<file path="src/rtl/riscv_pipe_pkg.sv">
// Shared pipeline types and constants for the hazard/forwarding logic.
// Imported by the hazard control unit and its forwarding selectors.
package riscv_pipe_pkg;

  localparam int REG_AW_DEF = 5;

  typedef enum logic [1:0] {
    IDLE      = 2'd0,
    LOAD_WAIT = 2'd1,
    MD_BUSY   = 2'd2
  } hz_state_t;

  localparam logic [1:0] FWD_NONE = 2'b00;
  localparam logic [1:0] FWD_WB   = 2'b01;
  localparam logic [1:0] FWD_MEM  = 2'b10;

endpackage

</file>
<file path="src/rtl/fwd_select.sv">
// Operand forwarding select for one EX source register.
// The youngest producer (EX/MEM) beats the older one (MEM/WB).
module fwd_select
  import riscv_pipe_pkg::*;
#(
  parameter int REG_AW = REG_AW_DEF
) (
  input  logic [REG_AW-1:0] rs,
  input  logic              wr_mem,
  input  logic [REG_AW-1:0] rd_mem,
  input  logic              wr_wb,
  input  logic [REG_AW-1:0] rd_wb,
  output logic [1:0]        sel
);

  logic hit_mem;
  logic hit_wb;

  assign hit_mem = wr_mem && (rd_mem != '0) && (rd_mem == rs);
  assign hit_wb  = wr_wb && (rd_wb != '0) && (rd_wb == rs);

  always_comb begin
    sel = FWD_NONE;
    if (hit_mem)
      sel = FWD_MEM;
    else if (hit_wb)
      sel = FWD_WB;
  end

endmodule

</file>
<file path="src/rtl/hazard_control_unit.sv">
// Pipeline hazard control: load-use and mul/div stalls, branch
// flush, and EX operand forwarding selects.
module hazard_control_unit
  import riscv_pipe_pkg::*;
#(
  parameter int REG_AW   = REG_AW_DEF,
  parameter int LOAD_LAT = 1,
  parameter int MD_LAT   = 4
) (
  input  logic              clk,
  input  logic              reset,
  input  logic              memRead_ID_EX,
  input  logic [REG_AW-1:0] rd_ID_EX,
  input  logic [REG_AW-1:0] rs1_IF_ID,
  input  logic [REG_AW-1:0] rs2_IF_ID,
  input  logic [REG_AW-1:0] rs1_ID_EX,
  input  logic [REG_AW-1:0] rs2_ID_EX,
  input  logic              regWrite_EX_MEM,
  input  logic [REG_AW-1:0] rd_EX_MEM,
  input  logic              regWrite_MEM_WB,
  input  logic [REG_AW-1:0] rd_MEM_WB,
  input  logic              md_start,
  input  logic              branch_taken,
  output logic              stall,
  output logic              bubble,
  output logic              ex_hold,
  output logic              flush,
  output logic [1:0]        fwdA,
  output logic [1:0]        fwdB,
  output logic              md_busy
);

  localparam logic [4:0] LD_CNT =
    5'((LOAD_LAT > 1) ? LOAD_LAT - 2 : 0);
  localparam logic [4:0] MD_CNT = 5'(MD_LAT - 2);

  hz_state_t  state;
  hz_state_t  nxt_state;
  logic [4:0] cnt;
  logic [4:0] nxt_cnt;

  logic load_use;
  logic stall_c;
  logic bubble_c;
  logic ex_hold_c;
  logic flush_c;
  logic busy_c;
  logic [1:0] fa;
  logic [1:0] fb;

  assign load_use = memRead_ID_EX && (rd_ID_EX != '0) &&
                    ((rd_ID_EX == rs1_IF_ID) ||
                     (rd_ID_EX == rs2_IF_ID));

  always_comb begin
    nxt_state = state;
    nxt_cnt   = cnt;
    stall_c   = 1'b0;
    bubble_c  = 1'b0;
    ex_hold_c = 1'b0;
    flush_c   = 1'b0;
    busy_c    = 1'b0;
    unique case (state)
      IDLE: begin
        if (branch_taken) begin
          flush_c = 1'b1;
        end else if (md_start) begin
          stall_c   = 1'b1;
          ex_hold_c = 1'b1;
          busy_c    = 1'b1;
          nxt_state = MD_BUSY;
          nxt_cnt   = MD_CNT;
        end else if (load_use) begin
          stall_c  = 1'b1;
          bubble_c = 1'b1;
          if (LOAD_LAT > 1) begin
            nxt_state = LOAD_WAIT;
            nxt_cnt   = LD_CNT;
          end
        end
      end
      LOAD_WAIT: begin
        if (branch_taken) begin
          flush_c   = 1'b1;
          nxt_state = IDLE;
          nxt_cnt   = '0;
        end else begin
          stall_c  = 1'b1;
          bubble_c = 1'b1;
          if (cnt == '0)
            nxt_state = IDLE;
          else
            nxt_cnt = cnt - 5'd1;
        end
      end
      MD_BUSY: begin
        // a branch cannot be resolving while EX is held
        stall_c   = 1'b1;
        ex_hold_c = 1'b1;
        busy_c    = 1'b1;
        if (cnt == '0)
          nxt_state = IDLE;
        else
          nxt_cnt = cnt - 5'd1;
      end
      default: begin
        nxt_state = IDLE;
        nxt_cnt   = '0;
      end
    endcase
  end

  always_ff @(posedge clk or negedge reset) begin
    if (!reset) begin
      state <= IDLE;
      cnt   <= '0;
    end else begin
      state <= nxt_state;
      cnt   <= nxt_cnt;
    end
  end

  fwd_select #(.REG_AW(REG_AW)) u_fwd_a (
    .rs     (rs1_ID_EX),
    .wr_mem (regWrite_EX_MEM),
    .rd_mem (rd_EX_MEM),
    .wr_wb  (regWrite_MEM_WB),
    .rd_wb  (rd_MEM_WB),
    .sel    (fa)
  );

  fwd_select #(.REG_AW(REG_AW)) u_fwd_b (
    .rs     (rs2_ID_EX),
    .wr_mem (regWrite_EX_MEM),
    .rd_mem (rd_EX_MEM),
    .wr_wb  (regWrite_MEM_WB),
    .rd_wb  (rd_MEM_WB),
    .sel    (fb)
  );

  assign stall   = reset && stall_c;
  assign bubble  = reset && bubble_c;
  assign ex_hold = reset && ex_hold_c;
  assign flush   = reset && flush_c;
  assign md_busy = reset && busy_c;
  assign fwdA    = reset ? fa : FWD_NONE;
  assign fwdB    = reset ? fb : FWD_NONE;

endmodule

</file>
<file path="config.mk">
export PLATFORM = asap7
export DESIGN_NAME = hazard_control_unit
export DESIGN_NICKNAME = d
export VERILOG_FILES = /design/src/rtl/riscv_pipe_pkg.sv /design/src/rtl/fwd_select.sv /design/src/rtl/hazard_control_unit.sv
export SDC_FILE = /design/constraint.sdc
export NUM_CORES = 1
export LEC_CHECK = 0
export BUFFER_PORTS_ARGS = -buffer_cell BUFx4_ASAP7_75t_R
export CORE_MARGIN = 1
export CORE_UTILIZATION = 49
export CORNER = BC
export DETAILED_ROUTE_END_ITERATION = 6
export PLACE_DENSITY = 0.82
export REMOVE_ABC_BUFFERS = 1
export SETUP_SLACK_MARGIN = 2.0
export SLEW_MARGIN = 20
export SYNTH_ARGS = -nofsm -noshare
export SYNTH_HDL_FRONTEND = slang
export SYNTH_HIERARCHICAL = 1
export SYNTH_MINIMUM_KEEP_SIZE = 0
export SYNTH_SLANG_ARGS = --single-unit
</file>
<file path="constraint.sdc">
# times in ps, capacitances in fF
create_clock -name clk -period 220 [get_ports clk]
set_clock_uncertainty 10 [all_clocks]
set_input_delay 22 -clock clk [delete_from_list [all_inputs] [get_ports clk]]
set_output_delay 22 -clock clk [all_outputs]
set_load 2 [all_outputs]
</file>
==> metrics.md <==
| Metric | Value |
|---|---|
| Mean post-synth cell area | `0.131 sq um` |
| Vias in the first global route | `1332` |
| M4 Routed Length | `17 microns` |
| Via count | `1219` |
| Worst setup SP type | `flop` |
| Synthesized flop and latch total | `7` |
| Post-synthesis sequential area ratio | `18.1%` |
| Fin nets | `216` |
| Clk sinks | `7` |
| Setup crit start | `state[1]` |
| Crit Path Class | `flop to output port` |
| M2 WL | `98 microns` |
| Crit path DAT | `181 ps` |
| Slowest-stage cell, CP | `DFFASRHQNx1` |
| Total Wirelength | `313 microns` |
| Setup TNS | `0 ps` |
| RSZ-0062 raised after global routing | `false` |
| Storage cell area | `2.65 sq um` |
| Root Driver | `BUFx2` |
| Largest stage delay, worst path | `48 ps` |
| Post-synthesis cell count | `112` |
| Max FO, Critical Path | `4` |
| FILL cells | `151` |
| Total clock buffers created by CTS | `3` |
| Share of total power in combinational logic | `67.5%` |
| CTS tree | `done` |
| Vias/cell | `5.78` |
| Total power per unit cell area | `17700 nW/um^2` |
| CP required | `188 ps` |
| Post-Layout Cell Count | `211` |
| Sw Share | `39.2%` |
| GP Congestion | `0.489` |
| Router iterations before antenna repair | `3` |
| Cell area after synthesis | `14.6 sq um` |
| P_leak | `14.0 nW` |
| Clock Power Share | `10.8%` |
| Crit path cell chain | `AND2x2 -> AND5x1 -> OA21x2 -> AO22x1 -> BUFx4` |
| Synth area leaders | `XNOR2x2 22%, DFFASRHQNx1 18%, XNOR2x1 7.2%, AND2x2 6.0%, NAND2x1 5.4%` |
| Synth Flop Type | `DFFASRHQNx1` |
| Outcome | `finished, final reports clean` |
| WL M3 | `154 microns` |
| Post-route DRC | `0` |
| Post-DRT Antenna Nets | `0` |
| # IOs | `51` |
| Htree depth | `1` |
| Largest net degree at the start of global routing | `11` |
| CTS max path bufs | `2` |
| Top Metal Used | `M5` |
| Syn-to-layout area delta | `47.0%` |
| Core footprint | `27.7 sq um` |
| Leading area contributor after synthesis | `XNOR2x2` |
| Final count of hold timing violations | `0` |
| Die width | `7.46 microns` |
| Port Buffers | `50` |
| Post-synth cell types | `31` |
| Yosys warning count | `34` |
| Reg clk slew, reported paths | `11 ps` |
| Initial DRC Count | `12` |
| Post-DP HPWL | `281 microns` |
| Number of diodes | `0` |
| Reg-to-Reg Start | `state[1]` |
| Final setup viols | `0` |
| Initial Util | `52.8%` |
| Synth top area share | `21.9%` |
| Synth async-reset ratio | `100%` |
| Critical path endpoint category | `output port` |
| Minimum clock period after layout | `213 ps` |
| Slew margin rel. | `88.9%` |
| Die area | `55.7 sq um` |
| Hold crit path type | `primary input to asynchronous set/reset pin` |
| Remaining Overflow, GRT | `0` |
| Total of max-cap violations | `0` |
| P_int | `0.231 mW` |
| VDD IR-drop max | `11600 uV` |
| NetSw | `0.149 mW` |
| First-pass GRT wire length | `530 microns` |
| Sequential Power Share | `21.7%` |
| Worst slew pin tran | `35.5 ps` |
| Multi-input logic area | `11.2 sq um` |
| Period utilization | `96.7%` |
| Total GRT Usage | `7.34%` |
| Pins Over Slew Limit | `0` |
| WL/cell | `1.48 microns` |
| Die height | `7.46 microns` |
| Row Count | `19` |
| Fmax | `4700 MHz` |
| Clock latency on the worst-skew pair | `27 ps` |
| Share of cells above drive strength 1 | `60.1%` |
| DP Cell Count | `203` |
-- what timing repair did --
action	4_1_cts	5_1_grt
hold buffers	2	0
endpoints found under the hold margin	7	0
endpoints found under the setup margin	2	0
resized for setup	0	0
setup buffers	2	0
-- cell type report --
| class | instances | area share, % |
|---|---|---|
| Clock buffer | 4 | 1.36 |
| Inverter | 10 | 2.17 |
| Multi-Input combinational cell | 90 | 51.9 |
| Sequential cell | 7 | 12.3 |
| Tap cell | 38 | 5.16 |
| Tie cell | 7 | 1.42 |
| Timing Repair Buffer | 55 | 25.6 |
-- registers in the layout, summed over array words and instances, names as in the netlist --
name and flops:
cnt 5, state 2
-- logic make-up after synthesis --
logic type	count (synthesis)	synth area share [%]
compound gates	20	14.8
xor+xnor	26	29.1
buf+inv	14	5.28
flops	7	18.1
other cells	1	0.299
simple gates	44	32.4
-- power groups by stage --
stage	sequential [mW]	combinational [mW]	clock, mW
after floorplan	0.0861	0.184	0
after global placement	0.0833	0.253	0
after detailed placement	0.0835	0.254	0
after CTS	0.0826	0.256	0.0425
after global routing	0.0839	0.265	0.0444
final	0.0825	0.256	0.0411
-- layer usage --
metal | GRT usage, % | up-vias
M4 | 1.67 | 40
M2 | 12.0 | 612
M6 | 0 | 0
M3 | 15.3 | 78
M5 | 7.17 | 0
M7 | 0 | -
M1 | - | 489
-- final timing paths --
path	end	slack [ps]	depth (start not counted)
min	state[1]	15	3
max	bubble	7	5
min in group clk	state[0]	23	4
min reg2reg	cnt[4]	26	1
max in group asynchronous	cnt[0]	171	3
max reg2reg	cnt[1]	42	6
-- critical path, delay by kind of cell (launching register included) --
| kind | cells | cell delay, ps |
|---|---|---|
| AND/OR/NAND/NOR | 2 | 53 |
| buffers and inverters | 1 | 18 |
| AO/OA/AOI/OAI | 2 | 33 |
| flip-flops | 1 | 48 |
-- per-stage QoR --
stage	hold WS, ps	setup slack (ps)	power (mW)	instance area (sq um)	utilization, %
final	14.7	7.32	0.380	21.5	77.6
after detailed placement	21.6	33.2	0.338	20.9	75.4
after CTS	13.7	6.74	0.381	21.5	77.6
after global placement	21.5	35.6	0.336	20.9	75.4
after global routing	13.4	2.20	0.393	21.5	77.6
after floorplan	-4.90	46.8	0.270	14.6	-
-- Yosys cell counts (2+ instances only) --
master       instances
AND5x1               5
AO21x1               8
NAND2x1              9
OAI21x1              2
XNOR2x1              6
BUFx2                3
XNOR2x2             20
AND5x2               2
INVx1                8
DFFASRHQNx1          7
AND3x1               3
INVx2                2
AND2x2              10
NOR2x2               2
OR4x1                4
OA21x2               2
OA211x2              2
NOR2x1               4
-- cells in the final DEF, fill, tap and decap left out, types with 2 or more instances in the layout --
cell type	Yosys	layout
TIEHIx1	1	7
NOR2x2	2	2
INVx1	8	8
OA21x2	2	2
OR4x1	4	4
AND5x1	5	5
NOR2x1	4	4
OAI21x1	2	2
AO21x1	8	8
AND3x1	3	3
DFFASRHQNx1	7	7
BUFx3	1	3
NAND2x1	9	9
AND2x2	10	10
AND5x2	2	2
BUFx2	3	6
XNOR2x2	20	20
XNOR2x1	6	6
OA211x2	2	2
INVx2	2	2
BUFx4	0	50
Power figures use the tool's default switching activity.
